===== src/rtl/reg_file_pkg.sv =====
// Shared types and helpers for the 2-read / 1-write register file.
package reg_file_pkg;

  // Sweep state: CLEAR zeroes the array one word per cycle, READY serves accesses.
  typedef enum logic {
    CLEAR = 1'b0,
    READY = 1'b1
  } state_t;

  // Address width for a given depth; never narrower than one bit.
  function automatic int addr_w(input int depth);
    return (depth <= 2) ? 1 : $clog2(depth);
  endfunction

endpackage


===== src/rtl/reg_file_rd_port.sv =====
// One registered read port: range check, write-first bypass, data/valid
// registers and a combinational out-of-range flag for the shared AddrErr.
module reg_file_rd_port import reg_file_pkg::*; #(
  parameter int WIDTH  = 16,
  parameter int DEPTH  = 16,
  parameter int ADDR_W = addr_w(DEPTH)
) (
  input  logic              clk,
  input  logic              rst,
  input  logic              active,
  input  logic              rd_en,
  input  logic [ADDR_W-1:0] rd_addr,
  input  logic [WIDTH-1:0]  mem_word,
  input  logic              wr_en,
  input  logic [ADDR_W-1:0] wr_addr,
  input  logic [WIDTH-1:0]  wr_data,
  output logic [WIDTH-1:0]  rd_data,
  output logic              rd_valid,
  output logic              err
);

  logic in_range;
  logic hit;
  logic take;

  // Compare at 32 bits so a power-of-two depth does not collapse to a constant.
  assign in_range = 32'(rd_addr) < DEPTH;
  // wr_en is only high for a write that will actually commit this edge.
  assign hit      = wr_en && (wr_addr == rd_addr);
  assign take     = active && rd_en;
  assign err      = take && !in_range;

  // Capture read data (bypass wins over storage); data holds when no read is taken.
  always_ff @(posedge clk) begin
    if (rst) begin
      rd_data  <= '0;
      rd_valid <= 1'b0;
    end else begin
      rd_valid <= take;
      if (take)
        rd_data <= !in_range ? '0 : (hit ? wr_data : mem_word);
    end
  end

endmodule


===== src/rtl/reg_file_2r1w.sv =====
// Parametrised register file: one write port, two registered read ports,
// write-first bypass, out-of-range flagging and a self-clearing sweep.
module reg_file_2r1w import reg_file_pkg::*; #(
  parameter int WIDTH  = 16,
  parameter int DEPTH  = 16,
  parameter int ADDR_W = addr_w(DEPTH)
) (
  input  logic              CLK,
  input  logic              RST,
  input  logic              WrEn,
  input  logic [ADDR_W-1:0] WrAddr,
  input  logic [WIDTH-1:0]  WrData,
  input  logic              RdEn0,
  input  logic [ADDR_W-1:0] RdAddr0,
  input  logic              RdEn1,
  input  logic [ADDR_W-1:0] RdAddr1,
  input  logic              ClrReq,
  output logic [WIDTH-1:0]  RdData0,
  output logic              RdValid0,
  output logic [WIDTH-1:0]  RdData1,
  output logic              RdValid1,
  output logic              Busy,
  output logic              AddrErr
);

  localparam int NUM_RD = 2;

  state_t                          state, state_nx;
  logic [ADDR_W-1:0]               clr_ptr;
  logic [WIDTH-1:0]                mem [DEPTH];
  logic                            active, clr_last;
  logic                            wr_in_range, wr_commit, wr_err;

  logic [NUM_RD-1:0]               rd_en;
  logic [NUM_RD-1:0][ADDR_W-1:0]   rd_addr;
  logic [NUM_RD-1:0][WIDTH-1:0]    rd_word;
  logic [NUM_RD-1:0][WIDTH-1:0]    rd_data;
  logic [NUM_RD-1:0]               rd_valid;
  logic [NUM_RD-1:0]               rd_err;

  assign active      = (state == READY);
  assign Busy        = !active;
  assign clr_last    = (clr_ptr == ADDR_W'(DEPTH - 1));
  assign wr_in_range = 32'(WrAddr) < DEPTH;
  // A ClrReq cycle drops the write, so it neither commits nor bypasses.
  assign wr_commit   = active && WrEn && !ClrReq && wr_in_range;
  assign wr_err      = active && WrEn && !ClrReq && !wr_in_range;

  assign rd_en   = {RdEn1, RdEn0};
  assign rd_addr = {RdAddr1, RdAddr0};

  // State register; reset always (re)starts the sweep.
  always_ff @(posedge CLK) begin
    if (RST) state <= CLEAR;
    else     state <= state_nx;
  end

  // Next state: sweep ends after the last word, ClrReq only honoured in READY.
  always_comb begin
    state_nx = state;
    case (state)
      CLEAR:   if (clr_last) state_nx = READY;
      READY:   if (ClrReq)   state_nx = CLEAR;
      default: state_nx = CLEAR;
    endcase
  end

  // Sweep pointer: zeroed on reset or a new request, advances while clearing.
  always_ff @(posedge CLK) begin
    if (RST || (active && ClrReq))
      clr_ptr <= '0;
    else if (!active)
      clr_ptr <= clr_last ? '0 : clr_ptr + 1'b1;
  end

  // Storage: sweep writes zeros, otherwise a committed write updates one word.
  always_ff @(posedge CLK) begin
    if (!RST) begin
      if (!active)
        mem[clr_ptr] <= '0;
      else if (wr_commit)
        mem[WrAddr] <= WrData;
    end
  end

  // One pulse per cycle if any accepted access was out of range.
  always_ff @(posedge CLK) begin
    if (RST) AddrErr <= 1'b0;
    else     AddrErr <= wr_err || (|rd_err);
  end

  for (genvar p = 0; p < NUM_RD; p++) begin : g_rd
    assign rd_word[p] = mem[rd_addr[p]];

    reg_file_rd_port #(
      .WIDTH  (WIDTH),
      .DEPTH  (DEPTH),
      .ADDR_W (ADDR_W)
    ) u_port (
      .clk      (CLK),
      .rst      (RST),
      .active   (active),
      .rd_en    (rd_en[p]),
      .rd_addr  (rd_addr[p]),
      .mem_word (rd_word[p]),
      .wr_en    (wr_commit),
      .wr_addr  (WrAddr),
      .wr_data  (WrData),
      .rd_data  (rd_data[p]),
      .rd_valid (rd_valid[p]),
      .err      (rd_err[p])
    );
  end

  assign RdData0  = rd_data[0];
  assign RdValid0 = rd_valid[0];
  assign RdData1  = rd_data[1];
  assign RdValid1 = rd_valid[1];

endmodule


===== config.mk =====
export PLATFORM = ihp-sg13g2
export DESIGN_NAME = reg_file_2r1w
export DESIGN_NICKNAME = d
export VERILOG_FILES = /design/src/rtl/reg_file_pkg.sv /design/src/rtl/reg_file_rd_port.sv /design/src/rtl/reg_file_2r1w.sv
export SDC_FILE = /design/constraint.sdc
export NUM_CORES = 1
export LEC_CHECK = 0
export ABC_CLOCK_PERIOD_IN_PS = 2200
export BUFFER_PORTS_ARGS = -buffer_cell sg13g2_buf_4
export CAP_MARGIN = 5
export CORE_MARGIN = 20
export CORE_UTILIZATION = 40
export DETAILED_ROUTE_END_ITERATION = 10
export GPL_TIMING_DRIVEN = 1
export PLACE_DENSITY = 0.53
export SKIP_CTS_REPAIR_TIMING = 1
export SYNTH_ARGS = -nofsm -noshare
export SYNTH_HDL_FRONTEND = slang
export SYNTH_SLANG_ARGS = --single-unit

===== constraint.sdc =====
create_clock -name CLK -period 2.2 [get_ports CLK]
set_input_delay 0 -clock CLK [delete_from_list [all_inputs] [get_ports CLK]]
set_output_delay 0 -clock CLK [all_outputs]
set_load 0.005 [all_outputs]

==> results of run 1 <==
[final cells by class]
type | count | area share
flip-flops and latches | 295 | 0.421
multi-input cells | 636 | 0.380
repair buffers | 229 | 0.0737
tie cells | 296 | 0.0625
clock buffers | 49 | 0.0590
inverters | 25 | 0.00396
clock inverters | 1 | 0.000158
[synthesized netlist by cell type]
master | instances | area, µm²
or2_1 | 9 | 81.6
nor4_2 | 1 | 21.8
xor2_1 | 8 | 116
a22oi_1 | 1 | 10.8
and3_1 | 2 | 25.4
a21oi_1 | 9 | 81.6
a21o_1 | 48 | 610
nand3_1 | 3 | 27.2
buf_4 | 12 | 174
inv_1 | 25 | 136
nor3_1 | 4 | 36.3
mux4_1 | 160 | 6100
tielo | 1 | 7.26
nor2_1 | 6 | 43.5
a21oi_2 | 3 | 43.5
nor2b_2 | 1 | 12.7
tiehi | 1 | 7.26
nand2_1 | 30 | 218
nor4_1 | 1 | 10.9
nor2b_1 | 1 | 9.07
nand2b_1 | 6 | 54.4
mux2_2 | 1 | 20.0
nand2b_2 | 4 | 58.1
or4_1 | 1 | 14.5
buf_2 | 45 | 408
o21ai_1 | 23 | 209
a221oi_1 | 3 | 43.5
buf_8 | 26 | 613
nand4_1 | 1 | 10.9
buf_1 | 37 | 269
and2_1 | 33 | 299
nor2_2 | 10 | 109
nand3b_1 | 3 | 38.1
xnor2_1 | 5 | 72.6
mux2_1 | 258 | 4680
dfrbpq_1 | 295 | 14500
buf_16 | 17 | 771
nand2_2 | 1 | 10.9
[sequential cells by signal, indices dropped and copies added (netlist names)]
register / count
active: 1
clr_ptr: 4
g_rd.u_port.rd_data: 32
g_rd.u_port.rd_valid: 2
mem: 256
[metal layers]
metal,vias up,global-route usage,wire (µm)
Metal2,4370,0.182,30500
Metal4,2,0,259
Metal1,5054,-,-
Metal3,49,0.151,31500
Metal5,-,0,32
[worst reg2reg max path: cells and delay by family (launching register included)]
family / cells / stage delay [ns]
DFF: 1 / 0.18
buffers and inverters: 1 / 0.21
muxes: 2 / 0.41
and+or+nand+nor: 4 / 0.91
[power by group through the flow]
| stage | sequential, mW | clock (mW) | combinational [mW] |
|---|---|---|---|
| global route | 7.27 | 4.81 | 0.759 |
| floorplan | 7.33 | 0 | 0.594 |
| finish | 7.28 | 4.57 | 0.716 |
| CTS | 7.28 | 4.62 | 0.690 |
| global placement | 7.34 | 0 | 0.688 |
| detailed placement | 7.34 | 0 | 0.689 |
[cells by family after synthesis]
logic type | count (synthesis) | share of synthesized area
xor gates and xnor gates | 13 | 0.00631
and+or+nand+nor | 117 | 0.0362
DFF | 295 | 0.483
muxes | 419 | 0.361
AOI/OAI and AO/OA | 87 | 0.0334
other | 2 | 0.000485
buffers and inverters | 162 | 0.0793
[through the flow]
stage / worst slack (ns) / hold slack (ns) / utilization / total power, mW / instances
global route: 0.196 / 0.0122 / 0.469 / 12.8 / 1531
CTS: 0.363 / -0.208 / 0.464 / 12.6 / 1510
detailed placement: 0.395 / 0.165 / 0.436 / 8.03 / 1460
global placement: 0.397 / 0.165 / 0.436 / 8.03 / 1460
floorplan: 0.693 / 0.124 / - / 7.93 / 1389
finish: 0.358 / 0.0437 / 0.469 / 12.6 / 1531
[final timing paths]
path	endpoint	slack [ns]
max	mem[9][4]$_DFFE_PP_	0.36
min	g_rd[0].u_port.rd_data[8]$_SDFFE_PP0P_	0.04
max reg2reg	mem[9][4]$_DFFE_PP_	0.36
min reg2reg	mem[8][11]$_DFFE_PP_	0.33
==> key figures, run 1 <==
Setup path
  • Critical R2R Launch: active$_SDFF_PP0_
  • Worst path depth: 7
  • Max stage delay on crit path: a little over 0.3 ns
  • Endpoint class of the critical path: register
  • Crit start category: register
  • Critical path class: reg -> reg
  • Crit path arrival time: between 2 and 2.5 ns
  • Data required, critical path: 2.40 ns
  • CP max-delay cell: nor2_2
  • Top cell by count, worst path: nor2_2
  • Crit path max-delay family: simple AND/OR/NAND/NOR gates
  • Crit path from: active$_SDFF_PP0_
  • FF-to-FF path depth: 7
  • Crit-path max FO: 7
  • CP Buf/Inv Count: 1
  • Cell breakdown of the critical path: nand3b_1, nor2_2, mux2_2, nand2b_2, nor2_2, buf_4, mux2_1

Detailed routing
  • Detail Route Antenna Nets: 0
  • WL final: around 62000 µm
  • Residual DRC: 0
  • DR vias: between 9000 and 10000
  • Wire length per cell: a little over 40 µm
  • DRT Pass-1 Iters: 4
  • Via-per-instance ratio: roughly 6.2
  • Starting DRT DRC Count: between 300 and 400

Floorplanning
  • TAP cells: 0
  • Die Span Y: around 310 µm
  • Die ar.: 98200 µm²
  • Std cell rows: around 70
  • IO Pins: 70
  • Horiz. Die Dim: between 300 and 400 µm
  • Core region area: 73300 µm²
  • Initial Utilization: 0.408

STA
  • Least-Margin Pin Slew: between 0.4 and 0.5 ns
  • Final setup fails: 0
  • Final setup TNS: 0 ns
  • Max-slew violations: 0
  • Min Tclk post-route: between 1.5 and 2 ns
  • Slew margin rel.: 0.821
  • Max Clk Rate: roughly 540 MHz
  • RSZ-0062 raised after global routing: no
  • Pins over their fanout limit: 0
  • Final Skew: approximately 0.012 ns
  • Fin crit share: 0.837
  • Final Hold Viols: 0

Clock tree
  • CTS buffer count: 46
  • Worst-skew pair later-pin latency: 0.33 ns
  • CTS sink count: 295
  • TritonCTS clock tree: done
  • CTS HTree Levels: 3
  • Worst-case clock buffer depth: 3
  • Clock-pin slew on the worst setup and hold paths: 0.03 ns
  • Root buf cell: buf_8

Pwr
  • Reg power frac: 0.579
  • Net Switching: 1.93 mW
  • Pwr dens: 366 nW/µm²
  • Lkg Pwr: between 2000 and 3000 nW
  • Cell-internal power: 10.6 mW
  • Worst VDD drop: ~7.4 mV
  • Clk pwr share: 0.364
  • Logic pwr share: 0.057
  • Switching power share of the total: 0.154

Placed design
  • DP HPWL: between 40000 and 50000 µm
  • Placed cell area: 32000 µm²
  • Input/output buffers: around 70
  • GP Congestion: 0.488

Run status
  • Status: finished, final reports clean

GRT
  • Total Routing Usage GR: 0.0827
  • Remaining global-route overflow: 0
  • Antenna violations before repair: 0
  • First-pass GRT wire length: around 90000 µm
  • Number of global-route vias before repair: 10400
  • Largest net degree at the start of global routing: 9

Finish
  • Fin nets: 1563
  • FF+latch area: ~14000 µm²
  • Cell area after layout: roughly 34000 µm²
  • Area of the multi-input gates: 13100 µm²
  • Commonest non-fill, non-tap cells in the layout: dfrbpq_1 (295), tiehi (295), mux2_1 (258)
  • Share of cells above drive strength 1: 0.119
  • Fillers: around 4000
  • Area delta synth->final: 14.9%
  • Number of diodes: 0

Synth
  • Seq/Total Area, Yosys: 0.483
  • Avg Cell Area, Syn: around 27 µm²
  • Unique masters post-synth: 38
  • Post-synthesis cell count: roughly 1100
  • #FFs+latches synth: about 300
  • Synth Warn #: 1
  • Mapped Area: between 20000 and 30000 µm²

Hold path
  • Hold Crit Start: RdAddr0[3]
  • Hold path depth: 3
  • Hold crit path type: in -> reg

Job
  • Max_cap viols: 0
No activity file was read; power rests on OpenSTA's default activity.
==> run 2, diff against run 1 <==
--- a/config.mk
+++ b/config.mk
@@ -5,7 +5,7 @@
 export SDC_FILE = /design/constraint.sdc
 export NUM_CORES = 1
 export LEC_CHECK = 0
-export ABC_CLOCK_PERIOD_IN_PS = 2200
+export ABC_CLOCK_PERIOD_IN_PS = 1800
 export BUFFER_PORTS_ARGS = -buffer_cell sg13g2_buf_4
 export CAP_MARGIN = 5
 export CORE_MARGIN = 20
==> constraint.sdc (replaced) <==
create_clock -name CLK -period 1.8 [get_ports CLK]
set_input_delay 0 -clock CLK [delete_from_list [all_inputs] [get_ports CLK]]
set_output_delay 0 -clock CLK [all_outputs]
set_load 0.005 [all_outputs]
==> run 2 against run 1 <==
Highest routed layer unchanged. Core utilization increased by 0.95 points. Via count is 2.7% higher. Sequential share of layout area fell by 0.83 points. Cell count increased by 2.2%. Power grew 23%. Register-to-register slack worse by 0.26 ns. Die area is the same. Non-clock buffer count grew 34. Flip-flop and latch count did not move. Setup slack got worse by 0.26 ns. Critical path depth up 1. Global-route usage decreased by 0.18 points.
==> key figures, run 2 (synthesized netlist as in run 1, its figures left out) <==
STA
  • Final setup TNS: 0 ns (unchanged)
  • Slew margin rel.: 0.809 (-0.0126)
  • Final Hold Viols: 0 (unchanged)
  • Final setup fails: 0 (unchanged)
  • Fin crit share: 0.944 (+0.107)
  • Min Tclk post-route: 1.70 ns (-0.143 ns)
  • Final Skew: 0.0150 ns (+0.00311 ns)
  • Least-Margin Pin Slew: 0.480 ns (+0.0315 ns)
  • Max-slew violations: 0 (unchanged)
  • RSZ-0062 raised after global routing: no
  • Pins over their fanout limit: 0 (unchanged)
  • Max Clk Rate: 589 MHz (+8.4%)

Finish
  • Fillers: 3998 (-0.35%)
  • Layout Cells excl Fill: 1565 (+2.2%)
  • Area delta synth->final: 17.2%
  • Commonest non-fill, non-tap cells in the layout: dfrbpq_1 (295), tiehi (295), mux2_1 (258)
  • Largest regs: mem x256, g_rd.u_port.rd_data x32, clr_ptr x4
  • Fin nets: 1597 (+2.2%)
  • Register with the most flip-flops: mem
  • Max reg flops: 256 (unchanged)
  • Number of diodes: 0 (unchanged)
  • Share of cells above drive strength 1: 0.150 (+0.0306)

Detailed routing
  • Wire length per cell: 39.2 µm (-3.9%)
  • DR vias: 9727 (+2.7%)
  • Routed wl Metal4: 401 µm (+55%)
  • WL final: 61300 µm (-1.7%)
  • Detail Route Antenna Nets: 0 (unchanged)
  • Residual DRC: 0 (unchanged)
  • Starting DRT DRC Count: 424 (+31%)
  • WL Metal3: 30000 µm (-4.7%)
  • DRT Pass-1 Iters: 4 (unchanged)
  • Metal2 wire length: 30800 µm (+0.79%)
  • Via-per-instance ratio: 6.22 (+0.43%)

Clock tree
  • Clock-pin slew on the worst setup and hold paths: 0.03 ns (about the same)
  • Worst-case clock buffer depth: 3 (unchanged)
  • Worst-skew pair later-pin latency: 0.33 ns (about the same)
  • Root buf cell: buf_8
  • CTS HTree Levels: 3 (unchanged)
  • TritonCTS clock tree: done
  • CTS sink count: 295 (unchanged)
  • CTS buffer count: 46 (unchanged)

Pwr
  • Net Switching: 2.38 mW (+24%)
  • Pwr dens: 440 nW/µm² (+20%)
  • Switching power share of the total: 0.155 (+0.00110)
  • Logic pwr share: 0.059 (+0.002)
  • Reg power frac: 0.577 (-0.002)
  • Clk pwr share: 0.363 (about the same)
  • Lkg Pwr: 2630 nW (-1.0%)
  • Worst VDD drop: 11.2 mV (+51%)
  • Cell-internal power: 13.0 mW (+23%)

Placed design
  • Input/output buffers: 68 (unchanged)
  • GP Congestion: 0.489 (+0.14%)
  • Inst Count DP: 1479 (+1.3%)
  • DP HPWL: 46400 µm (+0.21%)

Setup path
  • Critical path class: reg -> reg
  • Critical R2R Launch: active$_SDFF_PP0_
  • Crit start category: register
  • Crit path from: active$_SDFF_PP0_
  • Endpoint class of the critical path: register
  • Crit-path max FO: 7 (unchanged)
  • Crit path arrival time: 1.90 ns (-0.15 ns)
  • Data required, critical path: 2.00 ns (-0.40 ns)

GRT
  • Number of global-route vias before repair: 10700 (+2.0%)
  • First-pass GRT wire length: 88100 µm (-1.3%)
  • Total Routing Usage GR: 0.0809 (-0.00183)
  • Antenna violations before repair: 0 (unchanged)
  • Remaining global-route overflow: 0 (unchanged)
  • Largest net degree at the start of global routing: 9 (unchanged)

Floorplanning
  • Die Span Y: 313 µm (unchanged)
  • Horiz. Die Dim: 313 µm (unchanged)
  • IO Pins: 70 (unchanged)
  • TAP cells: 0 (unchanged)
  • Core region area: 73300 µm² (unchanged)
  • Std cell rows: 71 (unchanged)
  • Initial Utilization: 0.408 (unchanged)
  • Die ar.: 98200 µm² (unchanged)

Job
  • Max_cap viols: 0 (unchanged)

Run status
  • Status: finished, final reports clean

Hold path
  • Hold crit path type: in -> reg
  • Hold Crit Start: RdAddr1[1]
-- run 2: layer usage --
layer,vias up,share of wire,global-route usage
Metal2,4540,0.50,0.182
Metal3,69,0.49,0.144
Metal1,5112,-,-
Metal5,-,0.0011,0
Metal4,6,0.0065,0.000304
-- run 2: power groups by stage --
stage / sequential, mW / clock (mW) / combinational [mW]
after floorplan: 8.96 / 0 / 0.726
after global placement: 8.97 / 0 / 0.867
after detailed placement: 8.97 / 0 / 0.864
after CTS: 8.89 / 5.67 / 0.865
after global routing: 8.89 / 5.91 / 0.964
final: 8.89 / 5.60 / 0.916
-- run 2: cell type report --
cell class | instances | area, µm² | area share
inverter | 25 | 136 | 0.00388
multi-input combinational | 636 | 13100 | 0.373
clock inverter | 1 | 5.44 | 0.000155
timing repair buffer | 263 | 3200 | 0.0914
tie | 296 | 2150 | 0.0613
clock buffer | 49 | 2030 | 0.0578
sequential | 295 | 14500 | 0.412
-- run 2: worst max-delay path, stage by stage, from the launching register on --
cell,delay [ns]
dfrbpq_1,0.22
nand3b_1,0.21
buf_1,0.15
o21ai_1,0.11
nand2_1,0.11
or2_1,0.20
nor2_2,0.24
buf_8,0.16
mux2_1,0.17
-- run 2: worst paths after layout --
check                                                               to  slack, ns  depth (start not counted)
worst max register to register                    mem[12][6]$_DFFE_PP_       0.10                          8
worst min register to register                     mem[4][9]$_DFFE_PP_       0.32                          1
worst min-delay path            g_rd[1].u_port.rd_data[3]$_SDFFE_PP0P_       0.06                          3
worst max-delay path                              mem[12][6]$_DFFE_PP_       0.10                          8
-- run 2: stage by stage --
stage                     hold slack [ns]  cell area, µm²  total power, mW  setup WS (ns)  utilization
final                              0.0600           35100             15.4          0.101        0.478
after global routing               0.0245           35100             15.8       0.000725        0.478
after CTS                          -0.201           34500             15.4         0.0245        0.470
after detailed placement            0.167           32400             9.83         0.0548        0.442
after global placement              0.168           32400             9.84         0.0274        0.442
after floorplan                     0.124           32000             9.69          0.293            -
